===== src/rtl/fifox_multi_mvb_reader.sv =====
// Read-side drain engine: pulls a contiguous prefix of FIFOX_MULTI read ports into a registered MVB word.
// Optional item counter on STAT_ITEMS is enabled by defining FIFOX_MULTI_MVB_READER_STATS_EN.

module fifox_multi_mvb_reader_lane #(
    parameter int DATA_WIDTH = 64
) (
    input  logic                  clk,
    input  logic                  rst_n,
    input  logic                  load,
    input  logic                  keep,
    input  logic [DATA_WIDTH-1:0] din,
    output logic [DATA_WIDTH-1:0] dout
);
    // Items not read in this word are stored as zero so consumers never see stale data.
    always_ff @(posedge clk or negedge rst_n) begin
        if (!rst_n)
            dout <= '0;
        else if (load)
            dout <= keep ? din : '0;
    end
endmodule

module fifox_multi_mvb_reader #(
    parameter int DATA_WIDTH    = 64,
    parameter int READ_PORTS    = 4,
    parameter int ACCUM_TIMEOUT = 8,
    parameter int CNT_WIDTH     = 64
) (
    input  logic                             CLK,
    input  logic                             RESET_N,
    input  logic [READ_PORTS*DATA_WIDTH-1:0] FIFO_DO,
    input  logic [READ_PORTS-1:0]            FIFO_EMPTY,
    output logic [READ_PORTS-1:0]            FIFO_RD,
    input  logic                             RD_EN,
    output logic [READ_PORTS*DATA_WIDTH-1:0] TX_DATA,
    output logic [READ_PORTS-1:0]            TX_VLD,
    output logic                             TX_SRC_RDY,
    input  logic                             TX_DST_RDY,
    output logic [CNT_WIDTH-1:0]             STAT_ITEMS
);
    localparam int ACC_W = (ACCUM_TIMEOUT > 0) ? $clog2(ACCUM_TIMEOUT + 1) : 1;
    localparam logic [ACC_W-1:0] ACC_MAX = ACC_W'(ACCUM_TIMEOUT);

    typedef enum logic {IDLE, ACCUM} state_t;

    state_t                  state, state_nxt;
    logic [ACC_W-1:0]        acc_cnt, acc_cnt_nxt;
    logic [READ_PORTS-1:0]   prefix;
    logic [READ_PORTS-1:0]   rd;
    logic                    run;
    logic                    any, full, slot_free, timed_out, fire;

    // Contiguous non-empty run from port 0; anything past the first empty port is ignored.
    always_comb begin
        prefix = '0;
        run    = 1'b1;
        for (int i = 0; i < READ_PORTS; i++) begin
            prefix[i] = run && !FIFO_EMPTY[i];
            run       = prefix[i];
        end
    end

    assign any       = prefix[0];
    assign full      = &prefix;
    assign slot_free = !TX_SRC_RDY || TX_DST_RDY;
    assign timed_out = (ACCUM_TIMEOUT == 0) || (state == ACCUM && acc_cnt == ACC_MAX);
    assign fire      = RD_EN && slot_free && any && (full || timed_out);
    assign rd        = fire ? prefix : '0;
    assign FIFO_RD   = RESET_N ? rd : '0;

    always_comb begin
        state_nxt   = state;
        acc_cnt_nxt = acc_cnt;
        case (state)
            IDLE: begin
                if (any && !full && !fire && RD_EN) begin
                    state_nxt   = ACCUM;
                    acc_cnt_nxt = ACC_W'(1);
                end
            end
            ACCUM: begin
                if (fire || !any) begin
                    state_nxt   = IDLE;
                    acc_cnt_nxt = '0;
                end else if (RD_EN && acc_cnt != ACC_MAX) begin
                    acc_cnt_nxt = acc_cnt + ACC_W'(1);
                end
            end
            default: begin
                state_nxt   = IDLE;
                acc_cnt_nxt = '0;
            end
        endcase
    end

    always_ff @(posedge CLK or negedge RESET_N) begin
        if (!RESET_N) begin
            state   <= IDLE;
            acc_cnt <= '0;
        end else begin
            state   <= state_nxt;
            acc_cnt <= acc_cnt_nxt;
        end
    end

    // A load in the same cycle the consumer accepts keeps SRC_RDY high: back-to-back words.
    always_ff @(posedge CLK or negedge RESET_N) begin
        if (!RESET_N) begin
            TX_SRC_RDY <= 1'b0;
            TX_VLD     <= '0;
        end else if (fire) begin
            TX_SRC_RDY <= 1'b1;
            TX_VLD     <= rd;
        end else if (TX_DST_RDY) begin
            TX_SRC_RDY <= 1'b0;
            TX_VLD     <= '0;
        end
    end

    fifox_multi_mvb_reader_lane #(
        .DATA_WIDTH(DATA_WIDTH)
    ) u_lane [READ_PORTS-1:0] (
        .clk  (CLK),
        .rst_n(RESET_N),
        .load (fire),
        .keep (rd),
        .din  (FIFO_DO),
        .dout (TX_DATA)
    );

`ifdef FIFOX_MULTI_MVB_READER_STATS_EN
    localparam int AV_W = $clog2(READ_PORTS + 1);
    logic [AV_W-1:0] rd_cnt;

    always_comb begin
        rd_cnt = '0;
        for (int i = 0; i < READ_PORTS; i++)
            rd_cnt = rd_cnt + AV_W'(rd[i]);
    end

    always_ff @(posedge CLK or negedge RESET_N) begin
        if (!RESET_N)
            STAT_ITEMS <= '0;
        else if (fire)
            STAT_ITEMS <= STAT_ITEMS + CNT_WIDTH'(rd_cnt);
    end
`else
    assign STAT_ITEMS = {CNT_WIDTH{1'b0}};
`endif

endmodule

===== config.mk =====
export PLATFORM = ihp-sg13g2
export DESIGN_NAME = fifox_multi_mvb_reader
export DESIGN_NICKNAME = d
export VERILOG_FILES = /design/src/rtl/fifox_multi_mvb_reader.sv
export SDC_FILE = /design/constraint.sdc
export NUM_CORES = 1
export LEC_CHECK = 0
export BUFFER_PORTS_ARGS = -buffer_cell sg13g2_buf_2
export CAP_MARGIN = 15
export CORE_MARGIN = 22
export CORE_UTILIZATION = 47
export DETAILED_ROUTE_END_ITERATION = 8
export PLACE_DENSITY_LB_ADDON = 0.25
export SLEW_MARGIN = 20
export SYNTH_ARGS = -nofsm -noshare
export SYNTH_HDL_FRONTEND = slang
export SYNTH_SLANG_ARGS = --single-unit
export TNS_END_PERCENT = 20

===== constraint.sdc =====
create_clock -name CLK -period 1.8 [get_ports CLK]
set_clock_uncertainty 0.1 [all_clocks]
set_input_delay 0.09 -clock CLK [delete_from_list [all_inputs] [get_ports CLK]]
set_output_delay 0.09 -clock CLK [all_outputs]
set_load 0.005 [all_outputs]

==> flow_summary.html, run 1 <==
<table>
<tr><th>Metric</th><th>Value</th></tr>
<tr><th colspan="2">Floorplanning</th></tr>
<tr><td>Core box area</td><td>between 0.04 and 0.05 mm2</td></tr>
<tr><td>Number of top-level pins</td><td>593</td></tr>
<tr><td>Initial cell density of the core</td><td>a little under half</td></tr>
<tr><td>Taps Inserted</td><td>0</td></tr>
<tr><td>Horizontal extent of the die</td><td>246 um</td></tr>
<tr><td>Die Area</td><td>between 0.06 and 0.07 mm2</td></tr>
<tr><td>Vertical die dimension</td><td>246 um</td></tr>
<tr><td>Standard-cell row count</td><td>53</td></tr>
<tr><th colspan="2">Placed design</th></tr>
<tr><td>Weighted congestion at the end of routability-driven global placement</td><td>0.642</td></tr>
<tr><td>Detailed placement HPWL</td><td>45400 um</td></tr>
<tr><td>Area after detailed placement</td><td>0.0245 mm2</td></tr>
<tr><td>Placement-stage worst setup slack</td><td>0.0974 ns</td></tr>
<tr><td>Number of port buffers</td><td>approximately 530</td></tr>
<tr><th colspan="2">STA</th></tr>
<tr><td>Worst-Margin Slew</td><td>0.379 ns</td></tr>
<tr><td>Max-slew headroom at the worst pin</td><td>84.9%</td></tr>
<tr><td>Post-route setup TNS</td><td>0 ns</td></tr>
<tr><td># setup viols final</td><td>0</td></tr>
<tr><td>Final period utilization</td><td>98.2%</td></tr>
<tr><td>Worst Hold Margin</td><td>0.0536 ns</td></tr>
<tr><td>RSZ-0062 raised after global routing</td><td>true</td></tr>
<tr><td>Clock period minus worst slack</td><td>about 1.8 ns</td></tr>
<tr><td>Upper clock frequency limit</td><td>approximately 570 MHz</td></tr>
<tr><td>Smallest setup slack after layout</td><td>~0.033 ns</td></tr>
<tr><td>Max-fanout violation count</td><td>0</td></tr>
<tr><td>Final count of pins violating max slew</td><td>0</td></tr>
<tr><td>Hold violation count in the final report</td><td>0</td></tr>
<tr><th colspan="2">GRT</th></tr>
<tr><td>Grt total ovfl</td><td>0</td></tr>
<tr><td>Vias in the first global route</td><td>~11k</td></tr>
<tr><td>Global-route wire length before repair</td><td>97900 um</td></tr>
<tr><td>All-layer global routing usage</td><td>14.4%</td></tr>
<tr><td>Antenna violations before repair</td><td>0</td></tr>
<tr><td>Largest net degree at the start of global routing</td><td>9</td></tr>
<tr><th colspan="2">Yosys</th></tr>
<tr><td>Area share of and/or/nand/nor cells after synthesis</td><td>4.27%</td></tr>
<tr><td>Combinational family with the most area after synthesis</td><td>compound AO/OA/AOI/OAI gates</td></tr>
<tr><td>Compound-cell area share of the yosys netlist</td><td>between 10 and 15%</td></tr>
<tr><td>Share of synthesized area spent on multiplexers</td><td>6.13%</td></tr>
<tr><td>Count of mapped cells out of synthesis</td><td>958</td></tr>
<tr><td>Mean area per synthesized cell</td><td>20.1 um2</td></tr>
<tr><td>Number of different library cells in the post-synthesis netlist</td><td>25</td></tr>
<tr><td>Sequential element share of the synthesized area</td><td>67.5%</td></tr>
<tr><td>Seq cells post-synth</td><td>approximately 270</td></tr>
<tr><td>Yosys warning total</td><td>1</td></tr>
<tr><td>Xor/xnor share of the synthesized area</td><td>0%</td></tr>
<tr><td>Cell area after synthesis</td><td>0.0192 mm2</td></tr>
<tr><th colspan="2">Final layout</th></tr>
<tr><td>Final core area utilization</td><td>76.2%</td></tr>
<tr><td>Synthesis-to-finish area growth</td><td>60.3%</td></tr>
<tr><td>Final design instance area without fill</td><td>just over 0.03 mm2</td></tr>
<tr><td>Antenna Cells</td><td>0</td></tr>
<tr><td>Sequential Area</td><td>0.0130 mm2</td></tr>
<tr><td>Filler Cells Inserted</td><td>1392</td></tr>
<tr><td>Most frequent standard cell in the layout excluding fill and tap cells</td><td>sg13g2_buf_2</td></tr>
<tr><td>Area of the multi-input gates</td><td>0.00414 mm2</td></tr>
<tr><td>Number of nets at the end of the flow</td><td>~2.1k</td></tr>
<tr><td>Share of final-layout standard cells stronger than drive strength 1</td><td>around a third</td></tr>
<tr><td>Most used cells in the layout excluding fill and tap cells</td><td>544 x sg13g2_buf_2, 265 x sg13g2_dfrbpq_1, 260 x sg13g2_dlygate4sd3_1, 197 x sg13g2_inv_1, 129 x sg13g2_a22oi_1</td></tr>
<tr><th colspan="2">Run status</th></tr>
<tr><td>Status</td><td>finished clean</td></tr>
<tr><th colspan="2">Clock tree</th></tr>
<tr><td>Sink count of the clock tree</td><td>265</td></tr>
<tr><td>Clock root buffer master</td><td>sg13g2_buf_8</td></tr>
<tr><td>CTS tree</td><td>built</td></tr>
<tr><td>Clock latency at the later pin of the worst-skew pair</td><td>0.30 ns</td></tr>
<tr><td>CTS H-tree depth</td><td>3</td></tr>
<tr><td>Number of buffers created by CTS</td><td>43</td></tr>
<tr><td>Clock transition at the registers of the reported paths</td><td>0.03 ns</td></tr>
<tr><td>Clock tree buffer depth</td><td>3</td></tr>
<tr><th colspan="2">Critical path</th></tr>
<tr><td>Required time at the endpoint of the critical path</td><td>1.85 ns</td></tr>
<tr><td>Data arrival time of the critical path</td><td>1.81 ns</td></tr>
<tr><td>Setup crit end kind</td><td>flip-flop</td></tr>
<tr><td>Reg2reg setup slack</td><td>0.11 ns</td></tr>
<tr><td>Critical Path Fanout Max</td><td>8</td></tr>
<tr><td>Critical path start-end classification</td><td>input port to flip-flop</td></tr>
<tr><td>Kind of start point of the critical path</td><td>input port</td></tr>
<tr><th colspan="2">Detailed routing</th></tr>
<tr><td>Via/cell ratio</td><td>5.88</td></tr>
<tr><td>Antenna Nets Post-Route</td><td>0</td></tr>
<tr><td>Vias post-DR</td><td>11.1k</td></tr>
<tr><td>Drt wl/cell</td><td>36.6 um</td></tr>
<tr><td>Count of unresolved DRC violations after routing</td><td>0</td></tr>
<tr><td>Final Routed Wirelength</td><td>68800 um</td></tr>
<tr><td>Number of DRC markers in iteration 0</td><td>976</td></tr>
<tr><td>DR pass1 iterations</td><td>6</td></tr>
<tr><th colspan="2">Power and ir drop</th></tr>
<tr><td>Max VDD drop</td><td>approximately 18000 uV</td></tr>
<tr><td>Power per standard cell area</td><td>about 560 mW/mm2</td></tr>
<tr><td>Leak</td><td>960 nW</td></tr>
<tr><th colspan="2">Worst hold path</th></tr>
<tr><td>Class of the worst hold path</td><td>input port to flip-flop</td></tr>
<tr><th colspan="2">Run</th></tr>
<tr><td>Number of max-cap violations</td><td>0</td></tr>
</table>
synth_stat cells:
| master | count | area [um2] |
|---|---|---|
| sg13g2_tielo | 1 | 7.26 |
| sg13g2_nor2b_1 | 4 | 36.3 |
| sg13g2_buf_2 | 26 | 236 |
| sg13g2_nor3_1 | 3 | 27.2 |
| sg13g2_dfrbpq_1 | 265 | 13000 |
| sg13g2_a21o_1 | 5 | 63.5 |
| sg13g2_nand2_1 | 71 | 515 |
| sg13g2_buf_4 | 5 | 72.6 |
| sg13g2_nor2_2 | 1 | 10.9 |
| sg13g2_nand3b_1 | 2 | 25.4 |
| sg13g2_a21oi_1 | 5 | 45.4 |
| sg13g2_and2_1 | 2 | 18.1 |
| sg13g2_nor4_1 | 2 | 21.8 |
| sg13g2_a221oi_1 | 1 | 14.5 |
| sg13g2_mux2_1 | 65 | 1180 |
| sg13g2_inv_1 | 196 | 1070 |
| sg13g2_a22oi_1 | 129 | 1400 |
| sg13g2_buf_1 | 83 | 602 |
| sg13g2_nand2b_1 | 4 | 36.3 |
| sg13g2_nand3_1 | 7 | 63.5 |
| sg13g2_buf_8 | 6 | 142 |
| sg13g2_o21ai_1 | 67 | 608 |
| sg13g2_or3_1 | 1 | 12.7 |
| sg13g2_nor2_1 | 6 | 43.5 |
| sg13g2_nand4_1 | 1 | 10.9 |
report_power, final:
group          internal [mW]  switching [mW]
combinational           1.27            1.00
clock                   3.66            1.81
sequential              9.25           0.401
critical path: stages:
cell and delay (ns):
sg13g2_dlygate4sd3_1 0.36, sg13g2_buf_2 0.10, sg13g2_buf_1 0.13, sg13g2_nor2b_1 0.11
sg13g2_nand2_1 0.11, sg13g2_a21o_1 0.19, sg13g2_or3_2 0.25, sg13g2_buf_2 0.13
sg13g2_buf_1 0.16, sg13g2_o21ai_1 0.17
cells by family (layout without fill, tap and decap cells):
family	after synthesis	count (layout)
AOI/OAI and AO/OA	207	207
DFF	265	265
other	1	64
buffers and inverters	316	1175
and+or+nand+nor	104	104
muxes	65	65
per-stage QoR:
stage | power [mW] | cells
after floorplan | 10.1 | 1021
after global placement | 11.4 | 1569
after detailed placement | 11.4 | 1569
after CTS | 17.2 | 1880
after global routing | 17.8 | 1880
final | 17.4 | 1880
layer usage:
metal	global-route usage, %	wire [um]
Metal5	0	21
Metal2	38.3	36900
Metal3	20.1	27100
Metal4	1.67	4740
sequential cells by signal, indices dropped and copies added (netlist names):
signal / cells
TX_VLD: 4
acc_cnt: 4
state: 1
u_lane.dout: 256
final timing paths:
path	startpoint	endpoint	depth (start not counted)
hold / removal	FIFO_EMPTY[1]	u_lane[1].dout[43]	3
min in group asynchronous	RESET_N	u_lane[2].dout[18]	2
max in group asynchronous	RESET_N	u_lane[3].dout[41]	5
setup reg to reg	acc_cnt[3]	u_lane[1].dout[15]	7
setup / recovery	FIFO_EMPTY[0]	u_lane[1].dout[15]	10
hold reg to reg	u_lane[1].dout[47]	u_lane[1].dout[47]	2
cell type report:
cell class	instances	area share (%)
clock buffer	50	6.72
inverter	196	3.46
sequential	265	42.1
multi-input combinational	376	13.4
timing repair buffer	928	32.8
tie	64	1.51
clock inverter	1	0.0176
timing repair:
action,CTS,global route
endpoints found under the hold margin,264,0
hold buffers,260,0
endpoints found under the setup margin,0,99
setup buffers,0,0
resized for setup,0,8
Power figures use the tool's default switching activity.
==> run 2: changes to the inputs <==
--- a/config.mk
+++ b/config.mk
@@ -10,6 +10,7 @@
 export CORE_MARGIN = 22
 export CORE_UTILIZATION = 47
 export DETAILED_ROUTE_END_ITERATION = 8
+export HOLD_SLACK_MARGIN = 0.15
 export PLACE_DENSITY_LB_ADDON = 0.25
 export SLEW_MARGIN = 20
 export SYNTH_ARGS = -nofsm -noshare
==> flow_summary.html, run 2 (synthesized netlist as in run 1, its figures left out) <==
<table>
<tr><th>Metric</th><th>Value</th></tr>
<tr><th colspan="2">Run status</th></tr>
<tr><td>Status</td><td>finished clean</td></tr>
<tr><th colspan="2">STA</th></tr>
<tr><td>Worst-Margin Slew</td><td>0.373 ns (-0.00662 ns)</td></tr>
<tr><td>Max-slew headroom at the worst pin</td><td>85.1% (+0.26 points)</td></tr>
<tr><td>Max-fanout violation count</td><td>0 (unchanged)</td></tr>
<tr><td>Clock period minus worst slack</td><td>1.75 ns (-0.0138 ns)</td></tr>
<tr><td>Worst Hold Margin</td><td>0.179 ns (+0.126 ns)</td></tr>
<tr><td>Upper clock frequency limit</td><td>570 MHz (+0.79%)</td></tr>
<tr><td>Final period utilization</td><td>97.4% (-0.77 points)</td></tr>
<tr><td># setup viols final</td><td>0 (unchanged)</td></tr>
<tr><td>Hold violation count in the final report</td><td>0 (unchanged)</td></tr>
<tr><td>RSZ-0062 raised after global routing</td><td>true</td></tr>
<tr><td>Final count of pins violating max slew</td><td>0 (unchanged)</td></tr>
<tr><th colspan="2">Critical path</th></tr>
<tr><td>CP Cell Sequence</td><td>dlygate4sd3_1 &gt; buf_2 &gt; buf_1 &gt; nor2b_2 &gt; nand2_1 &gt; a21o_2 &gt; or3_2 &gt; buf_1 &gt; buf_1 &gt; o21ai_1</td></tr>
<tr><td>Data arrival time of the critical path</td><td>1.80 ns (about the same)</td></tr>
<tr><td>Critical Path Fanout Max</td><td>8 (unchanged)</td></tr>
<tr><td>Standard cell with the maximum stage delay on the critical path</td><td>sg13g2_dlygate4sd3_1</td></tr>
<tr><td>Critical path start-end classification</td><td>input port to flip-flop</td></tr>
<tr><td>Kind of start point of the critical path</td><td>input port</td></tr>
<tr><td>Most used cell, CP</td><td>sg13g2_buf_1</td></tr>
<tr><td>Required time at the endpoint of the critical path</td><td>1.84 ns (about the same)</td></tr>
<tr><td>Setup crit end kind</td><td>flip-flop</td></tr>
<tr><td>Maximum single-stage delay on the critical path</td><td>0.37 ns (about the same)</td></tr>
<tr><th colspan="2">Power and ir drop</th></tr>
<tr><td>Internal power</td><td>14.2 mW (about the same)</td></tr>
<tr><td>Switch Pwr</td><td>3.22 mW (+0.58%)</td></tr>
<tr><td>Part of the total power dissipated in the clock network</td><td>31.5% (about the same)</td></tr>
<tr><td>Max VDD drop</td><td>17700 uV (-0.20%)</td></tr>
<tr><td>Leak</td><td>954 nW (-0.54%)</td></tr>
<tr><td>Proportion of power drawn by combinational gates</td><td>13.1% (about the same)</td></tr>
<tr><td>Switching Share</td><td>18.5% (+0.077 points)</td></tr>
<tr><td>Power per standard cell area</td><td>563 mW/mm2 (-0.16%)</td></tr>
<tr><td>Seq pwr share</td><td>55.4% (about the same)</td></tr>
<tr><th colspan="2">Detailed routing</th></tr>
<tr><td>Final Routed Wirelength</td><td>69100 um (+0.55%)</td></tr>
<tr><td>Count of unresolved DRC violations after routing</td><td>0 (unchanged)</td></tr>
<tr><td>Drt wl/cell</td><td>36.7 um (+0.23%)</td></tr>
<tr><td>Wire length on Metal2</td><td>37000 um (+0.24%)</td></tr>
<tr><td>Vias post-DR</td><td>11.2k (+0.96%)</td></tr>
<tr><td>Metal4 Routed Length</td><td>4980 um (+5.2%)</td></tr>
<tr><td>Antenna Nets Post-Route</td><td>0 (unchanged)</td></tr>
<tr><td>Length of routed Metal3 wiring</td><td>27200 um (+0.15%)</td></tr>
<tr><td>Number of DRC markers in iteration 0</td><td>1085 (+11%)</td></tr>
<tr><td>Via/cell ratio</td><td>5.92 (+0.64%)</td></tr>
<tr><td>DR pass1 iterations</td><td>5 (-1)</td></tr>
<tr><th colspan="2">Floorplanning</th></tr>
<tr><td>Standard-cell row count</td><td>53 (unchanged)</td></tr>
<tr><td>Number of top-level pins</td><td>593 (unchanged)</td></tr>
<tr><td>Vertical die dimension</td><td>246 um (unchanged)</td></tr>
<tr><td>Die Area</td><td>0.0607 mm2 (unchanged)</td></tr>
<tr><td>Initial cell density of the core</td><td>47.5% (unchanged)</td></tr>
<tr><td>Horizontal extent of the die</td><td>246 um (unchanged)</td></tr>
<tr><td>Core box area</td><td>0.0405 mm2 (unchanged)</td></tr>
<tr><td>Taps Inserted</td><td>0 (unchanged)</td></tr>
<tr><th colspan="2">Clock tree</th></tr>
<tr><td>Clock latency at the later pin of the worst-skew pair</td><td>0.30 ns (about the same)</td></tr>
<tr><td>CTS tree</td><td>built</td></tr>
<tr><td>Clock transition at the registers of the reported paths</td><td>0.03 ns (about the same)</td></tr>
<tr><td>Number of buffers created by CTS</td><td>43 (unchanged)</td></tr>
<tr><td>Sink count of the clock tree</td><td>265 (unchanged)</td></tr>
<tr><td>CTS H-tree depth</td><td>3 (unchanged)</td></tr>
<tr><td>Clock root buffer master</td><td>sg13g2_buf_8</td></tr>
<tr><td>Clock tree buffer depth</td><td>3 (unchanged)</td></tr>
<tr><th colspan="2">GRT</th></tr>
<tr><td>Global-route wire length before repair</td><td>98500 um (+0.69%)</td></tr>
<tr><td>Antenna violations before repair</td><td>0 (unchanged)</td></tr>
<tr><td>All-layer global routing usage</td><td>14.5% (+0.083 points)</td></tr>
<tr><td>Largest net degree at the start of global routing</td><td>9 (unchanged)</td></tr>
<tr><td>Vias in the first global route</td><td>11.2k (+0.19%)</td></tr>
<tr><td>Grt total ovfl</td><td>0 (unchanged)</td></tr>
<tr><th colspan="2">Final layout</th></tr>
<tr><td>Number of nets at the end of the flow</td><td>2144 (+0.28%)</td></tr>
<tr><td>Final std cells w/o fill</td><td>1886 (+0.32%)</td></tr>
<tr><td>Largest regs</td><td>u_lane.dout x256, TX_VLD x4, acc_cnt x4</td></tr>
<tr><td>Share of final-layout standard cells stronger than drive strength 1</td><td>31.9% (about the same)</td></tr>
<tr><td>Most frequent standard cell in the layout excluding fill and tap cells</td><td>sg13g2_buf_2</td></tr>
<tr><td>Synthesis-to-finish area growth</td><td>60.8%</td></tr>
<tr><td>Number of flip-flops in the largest register</td><td>256 (unchanged)</td></tr>
<tr><td>Most used cells in the layout excluding fill and tap cells</td><td>543 x sg13g2_buf_2, 265 x sg13g2_dfrbpq_1, 265 x sg13g2_dlygate4sd3_1, 197 x sg13g2_inv_1, 129 x sg13g2_a22oi_1</td></tr>
<tr><td>Register containing the most flip-flops in the final layout</td><td>u_lane.dout</td></tr>
<tr><td>Antenna Cells</td><td>0 (unchanged)</td></tr>
<tr><th colspan="2">Placed design</th></tr>
<tr><td>Weighted congestion at the end of routability-driven global placement</td><td>0.642 (unchanged)</td></tr>
<tr><td>Number of port buffers</td><td>528 (unchanged)</td></tr>
<tr><td>Detailed placement HPWL</td><td>45400 um (unchanged)</td></tr>
<tr><td>Cell Count Post-Placement</td><td>1569 (unchanged)</td></tr>
<tr><th colspan="2">Worst hold path</th></tr>
<tr><td>Class of the worst hold path</td><td>flip-flop to flip-flop</td></tr>
<tr><th colspan="2">Run</th></tr>
<tr><td>Number of max-cap violations</td><td>0 (unchanged)</td></tr>
</table>
[run 2: cell count changes in the layout (fill, tap and decap cells not counted)]
cell / previous run / this run
sg13g2_nor2b_2: 0 / 1
sg13g2_buf_1: 121 / 123
sg13g2_a21o_1: 5 / 4
sg13g2_buf_2: 544 / 543
sg13g2_nor3_2: 0 / 1
sg13g2_a21o_2: 0 / 1
sg13g2_dlygate4sd3_1: 260 / 265
sg13g2_nor2b_1: 4 / 3
sg13g2_nor3_1: 3 / 2
[run 2: area by class of cell]
cell class / count / area [um2]
Clock buffer: 50 / 2070
Timing Repair Buffer: 934 / 10200
Tie cell: 64 / 464
Clock inverter: 1 / 5.44
Sequential cell: 265 / 13000
Multi-Input combinational cell: 376 / 4150
Inverter: 196 / 1070
Fill cell: 1391 / 9530
[run 2: power by group through the flow]
| stage | Combinational, mW | Sequential, mW | Clock [mW] |
|---|---|---|---|
| 3_3_place_gp | 1.74 | 9.62 | 0 |
| 4_1_cts | 2.16 | 9.59 | 5.46 |
| 5_1_grt | 2.45 | 9.72 | 5.69 |
| 2_1_floorplan | 0.554 | 9.59 | 0 |
| 3_5_place_dp | 1.78 | 9.63 | 0 |
| 6_report | 2.29 | 9.65 | 5.48 |
[run 2: repair_timing]
item	4_1_cts	5_1_grt
gates resized for setup	0	10
hold buffers	265	0
setup buffers	0	1
setup endpoints to repair	0	129
hold endpoints to repair	268	0
[run 2: worst paths after layout]
check | from | to | slack (ns) | cells after the start
hold reg to reg | u_lane[1].dout[57] | u_lane[1].dout[57] | 0.18 | 2
min in group asynchronous | RESET_N | u_lane[2].dout[18] | 0.38 | 2
setup / recovery | FIFO_EMPTY[0] | u_lane[1].dout[15] | 0.05 | 10
hold / removal | u_lane[1].dout[57] | u_lane[1].dout[57] | 0.18 | 2
max in group asynchronous | RESET_N | u_lane[3].dout[41] | 0.53 | 5
setup reg to reg | acc_cnt[3] | u_lane[1].dout[15] | 0.10 | 7
[run 2: worst max-delay path: cells and delay by family]
kind            cells  cell delay, ns
buf+inv             5            0.94
compound gates      2            0.36
simple gates        3            0.40
[run 2: per-stage QoR]
| stage | area [um2] | setup slack [ns] | total power [mW] | util, % | setup TNS (ns) |
|---|---|---|---|---|---|
| after CTS | 30900 | 0.0417 | 17.2 | 76.4 | 0 |
| after global routing | 31000 | -0.0320 | 17.9 | 76.4 | -0.0752 |
| final | 31000 | 0.0468 | 17.4 | 76.4 | 0 |
| after detailed placement | 24500 | 0.0974 | 11.4 | 60.5 | 0 |
| after floorplan | 19700 | 0.471 | 10.1 | - | 0 |
| after global placement | 24500 | 0.185 | 11.4 | 60.5 | 0 |
[run 2: routing by layer]
metal | share of wire (%) | track usage, %
Metal2 | 53 | 38.7
Metal3 | 39 | 20.1
Metal4 | 7.2 | 1.54
Metal5 | 0.033 | 0
==> run 3: changes to the inputs <==
--- a/config.mk
+++ b/config.mk
@@ -8,7 +8,7 @@
 export BUFFER_PORTS_ARGS = -buffer_cell sg13g2_buf_2
 export CAP_MARGIN = 15
 export CORE_MARGIN = 22
-export CORE_UTILIZATION = 47
+export CORE_UTILIZATION = 44
 export DETAILED_ROUTE_END_ITERATION = 8
 export HOLD_SLACK_MARGIN = 0.15
 export PLACE_DENSITY_LB_ADDON = 0.25
==> flow_summary.html, run 3 (synthesized netlist as in run 1, its figures left out) <==
<table>
<tr><th>Metric</th><th>Value</th></tr>
<tr><th colspan="2">STA</th></tr>
<tr><td>Max-slew headroom at the worst pin</td><td>90.0% (+4.9 points)</td></tr>
<tr><td>Hold violation count in the final report</td><td>0 (unchanged)</td></tr>
<tr><td>Upper clock frequency limit</td><td>563 MHz (-1.2%)</td></tr>
<tr><td># setup viols final</td><td>0 (unchanged)</td></tr>
<tr><td>Smallest setup slack after layout</td><td>0.0252 ns (-0.0215 ns)</td></tr>
<tr><td>Max-fanout violation count</td><td>0 (unchanged)</td></tr>
<tr><td>Final period utilization</td><td>98.6% (+1.2 points)</td></tr>
<tr><td>Clock period minus worst slack</td><td>1.77 ns (+0.0215 ns)</td></tr>
<tr><td>Worst-Margin Slew</td><td>0.250 ns (-0.123 ns)</td></tr>
<tr><td>Post-route setup TNS</td><td>0 ns (unchanged)</td></tr>
<tr><td>Final count of pins violating max slew</td><td>0 (unchanged)</td></tr>
<tr><td>RSZ-0062 raised after global routing</td><td>true</td></tr>
<tr><th colspan="2">Clock tree</th></tr>
<tr><td>Sink count of the clock tree</td><td>265 (unchanged)</td></tr>
<tr><td>CTS tree</td><td>built</td></tr>
<tr><td>Clock latency at the later pin of the worst-skew pair</td><td>0.30 ns (about the same)</td></tr>
<tr><td>Clock root buffer master</td><td>sg13g2_buf_8</td></tr>
<tr><td>Number of buffers created by CTS</td><td>43 (unchanged)</td></tr>
<tr><td>Clock transition at the registers of the reported paths</td><td>0.03 ns (about the same)</td></tr>
<tr><td>Clock tree buffer depth</td><td>3 (unchanged)</td></tr>
<tr><td>CTS H-tree depth</td><td>3 (unchanged)</td></tr>
<tr><th colspan="2">GRT</th></tr>
<tr><td>Grt total ovfl</td><td>0 (unchanged)</td></tr>
<tr><td>All-layer global routing usage</td><td>13.0% (-1.5 points)</td></tr>
<tr><td>Global-route wire length before repair</td><td>93600 um (-5.0%)</td></tr>
<tr><td>Vias in the first global route</td><td>11.2k (-0.027%)</td></tr>
<tr><td>Antenna violations before repair</td><td>0 (unchanged)</td></tr>
<tr><td>Largest net degree at the start of global routing</td><td>9 (unchanged)</td></tr>
<tr><th colspan="2">Final layout</th></tr>
<tr><td>Filler Cells Inserted</td><td>1734 (+25%)</td></tr>
<tr><td>Final design instance area without fill</td><td>0.0311 mm2 (+0.47%)</td></tr>
<tr><td>Most frequent standard cell in the layout excluding fill and tap cells</td><td>sg13g2_buf_2</td></tr>
<tr><td>Most used cells in the layout excluding fill and tap cells</td><td>546 x sg13g2_buf_2, 271 x sg13g2_dlygate4sd3_1, 265 x sg13g2_dfrbpq_1, 197 x sg13g2_inv_1, 129 x sg13g2_a22oi_1</td></tr>
<tr><td>Register containing the most flip-flops in the final layout</td><td>u_lane.dout</td></tr>
<tr><td>Final core area utilization</td><td>71.6% (-4.8 points)</td></tr>
<tr><td>Share of final-layout standard cells stronger than drive strength 1</td><td>32.0% (+0.096 points)</td></tr>
<tr><td>Antenna Cells</td><td>0 (unchanged)</td></tr>
<tr><td>Number of nets at the end of the flow</td><td>2154 (+0.47%)</td></tr>
<tr><td>Number of flip-flops in the largest register</td><td>256 (unchanged)</td></tr>
<tr><td>Largest regs</td><td>u_lane.dout x256, TX_VLD x4, acc_cnt x4</td></tr>
<tr><td>Synthesis-to-finish area growth</td><td>61.6%</td></tr>
<tr><th colspan="2">Critical path</th></tr>
<tr><td>Maximum single-stage delay on the critical path</td><td>0.41 ns (+0.04 ns)</td></tr>
<tr><td>Capture point of the worst path</td><td>u_lane[2].dout[9]</td></tr>
<tr><td>Worst reg2reg path startpoint</td><td>acc_cnt[3]</td></tr>
<tr><td>Reg2reg setup slack</td><td>0.09 ns (about the same)</td></tr>
<tr><td>Setup crit end kind</td><td>flip-flop</td></tr>
<tr><td>Worst setup path startpoint</td><td>FIFO_EMPTY[1]</td></tr>
<tr><td>CP Cell Sequence</td><td>dlygate4sd3_1 &gt; buf_2 &gt; nor3_2 &gt; nand2b_1 &gt; a21o_2 &gt; buf_2 &gt; buf_1 &gt; a22oi_1 &gt; dlygate4sd3_1 &gt; inv_1</td></tr>
<tr><td>R2R depth</td><td>8 (+1)</td></tr>
<tr><td>Required time at the endpoint of the critical path</td><td>1.88 ns (+0.04 ns)</td></tr>
<tr><td>Kind of start point of the critical path</td><td>input port</td></tr>
<tr><td>Critical Path Fanout Max</td><td>7 (-1)</td></tr>
<tr><td>Standard cell with the maximum stage delay on the critical path</td><td>sg13g2_dlygate4sd3_1</td></tr>
<tr><td>Critical path start-end classification</td><td>input port to flip-flop</td></tr>
<tr><td>Capture instance of the worst register-to-register path</td><td>u_lane[2].dout[9]</td></tr>
<tr><td>Data arrival time of the critical path</td><td>1.85 ns (+0.05 ns)</td></tr>
<tr><th colspan="2">Detailed routing</th></tr>
<tr><td>Count of unresolved DRC violations after routing</td><td>0 (unchanged)</td></tr>
<tr><td>Final Routed Wirelength</td><td>64800 um (-6.3%)</td></tr>
<tr><td>Drt wl/cell</td><td>34.2 um (-6.8%)</td></tr>
<tr><td>Number of DRC markers in iteration 0</td><td>702 (-35%)</td></tr>
<tr><td>DR pass1 iterations</td><td>5 (unchanged)</td></tr>
<tr><td>Antenna Nets Post-Route</td><td>0 (unchanged)</td></tr>
<tr><td>Length of routed Metal3 wiring</td><td>26600 um (-2.1%)</td></tr>
<tr><td>Wire length on Metal2</td><td>34900 um (-5.7%)</td></tr>
<tr><td>Via/cell ratio</td><td>5.64 (-4.7%)</td></tr>
<tr><td>Metal4 Routed Length</td><td>3340 um (-33%)</td></tr>
<tr><td>Vias post-DR</td><td>10.7k (-4.1%)</td></tr>
<tr><th colspan="2">Power and ir drop</th></tr>
<tr><td>Leak</td><td>1110 nW (+16%)</td></tr>
<tr><td>Power per standard cell area</td><td>557 mW/mm2 (-0.95%)</td></tr>
<tr><td>Max VDD drop</td><td>6750 uV (-62%)</td></tr>
<tr><td>Final Total Pwr</td><td>17.3 mW (-0.49%)</td></tr>
<tr><th colspan="2">Floorplanning</th></tr>
<tr><td>Initial cell density of the core</td><td>44.3% (-3.2 points)</td></tr>
<tr><td>Taps Inserted</td><td>0 (unchanged)</td></tr>
<tr><td>Die Area</td><td>0.0641 mm2 (+5.6%)</td></tr>
<tr><td>Core box area</td><td>0.0434 mm2 (+7.2%)</td></tr>
<tr><td>Standard-cell row count</td><td>55 (+3.8%)</td></tr>
<tr><td>Horizontal extent of the die</td><td>253 um (+2.8%)</td></tr>
<tr><td>Vertical die dimension</td><td>253 um (+2.8%)</td></tr>
<tr><td>Number of top-level pins</td><td>593 (unchanged)</td></tr>
<tr><th colspan="2">Run status</th></tr>
<tr><td>Status</td><td>finished clean</td></tr>
<tr><th colspan="2">Placed design</th></tr>
<tr><td>Number of port buffers</td><td>528 (unchanged)</td></tr>
<tr><td>Weighted congestion at the end of routability-driven global placement</td><td>0.645 (+0.42%)</td></tr>
<tr><td>Area after detailed placement</td><td>0.0245 mm2 (about the same)</td></tr>
<tr><td>Detailed placement HPWL</td><td>44700 um (-1.6%)</td></tr>
<tr><td>Placement-stage worst setup slack</td><td>0.0999 ns (+0.00250 ns)</td></tr>
<tr><th colspan="2">Worst hold path</th></tr>
<tr><td>Class of the worst hold path</td><td>flip-flop to flip-flop</td></tr>
<tr><th colspan="2">Run</th></tr>
<tr><td>Number of max-cap violations</td><td>0 (unchanged)</td></tr>
</table>
## run 3: cell count changes in the layout (fill, tap and decap cells not counted), sizes merged
cell         previous run  this run
dlygate4sd3           265       271
buf                   719       723
## run 3: how the worst min path moves through the flow
stage                     slack, ns  cells past startpoint               start                 end
final                          0.18                      2  u_lane[1].dout[10]  u_lane[1].dout[10]
after global routing           0.20                      2  u_lane[1].dout[10]  u_lane[1].dout[10]
after detailed placement       0.17                      3         FIFO_DO[85]  u_lane[1].dout[21]
after floorplan                0.09                      0             RESET_N           TX_VLD[0]
after global placement         0.16                      3        FIFO_DO[116]  u_lane[1].dout[52]
after CTS                      0.15                      5       FIFO_EMPTY[2]          acc_cnt[0]
## run 3: stage by stage
step	hold slack [ns]	cells
final	0.179	1896
after CTS	0.151	1890
after floorplan	0.0870	1021
after global placement	0.163	1568
after detailed placement	0.165	1568
after global routing	0.197	1896
## run 3: where the power goes
part           switching (mW)  internal [mW]
clock network            1.80           3.66
registers               0.368           9.25
logic                   0.956           1.30
total                    3.12           14.2
## run 3: repair_timing
action | 4_1_cts | 5_1_grt
setup buffers | 0 | 6
hold buffers | 271 | 0
hold endpoints to repair | 278 | 0
endpoints found under the setup margin | 0 | 100
resized for setup | 0 | 11
## run 3: cell type report
cell class,count,area (um2),share of cell area (%)
clock buffer,50,2070,6.66
clock inverter,1,5.44,0.0175
inverter,196,1070,3.43
multi-input combinational,376,4170,13.4
sequential,265,13000,41.7
tie,64,464,1.49
timing repair buffer,944,10300,33.2
## run 3: layer usage
layer / global-route usage [%] / part of all wire, % / vias to the layer above
Metal2: 33.9 / 54 / 5188
Metal1: - / - / 5090
Metal4: 1.06 / 5.2 / 0
Metal5: 0 / 0 / -
Metal3: 18.8 / 41 / 416
## run 3: worst max-delay path: cells and delay by family
kind                   cells  cell delay, ns
and+or+nand+nor            2            0.23
AOI/OAI and AO/OA          2            0.32
buffers and inverters      6            1.19
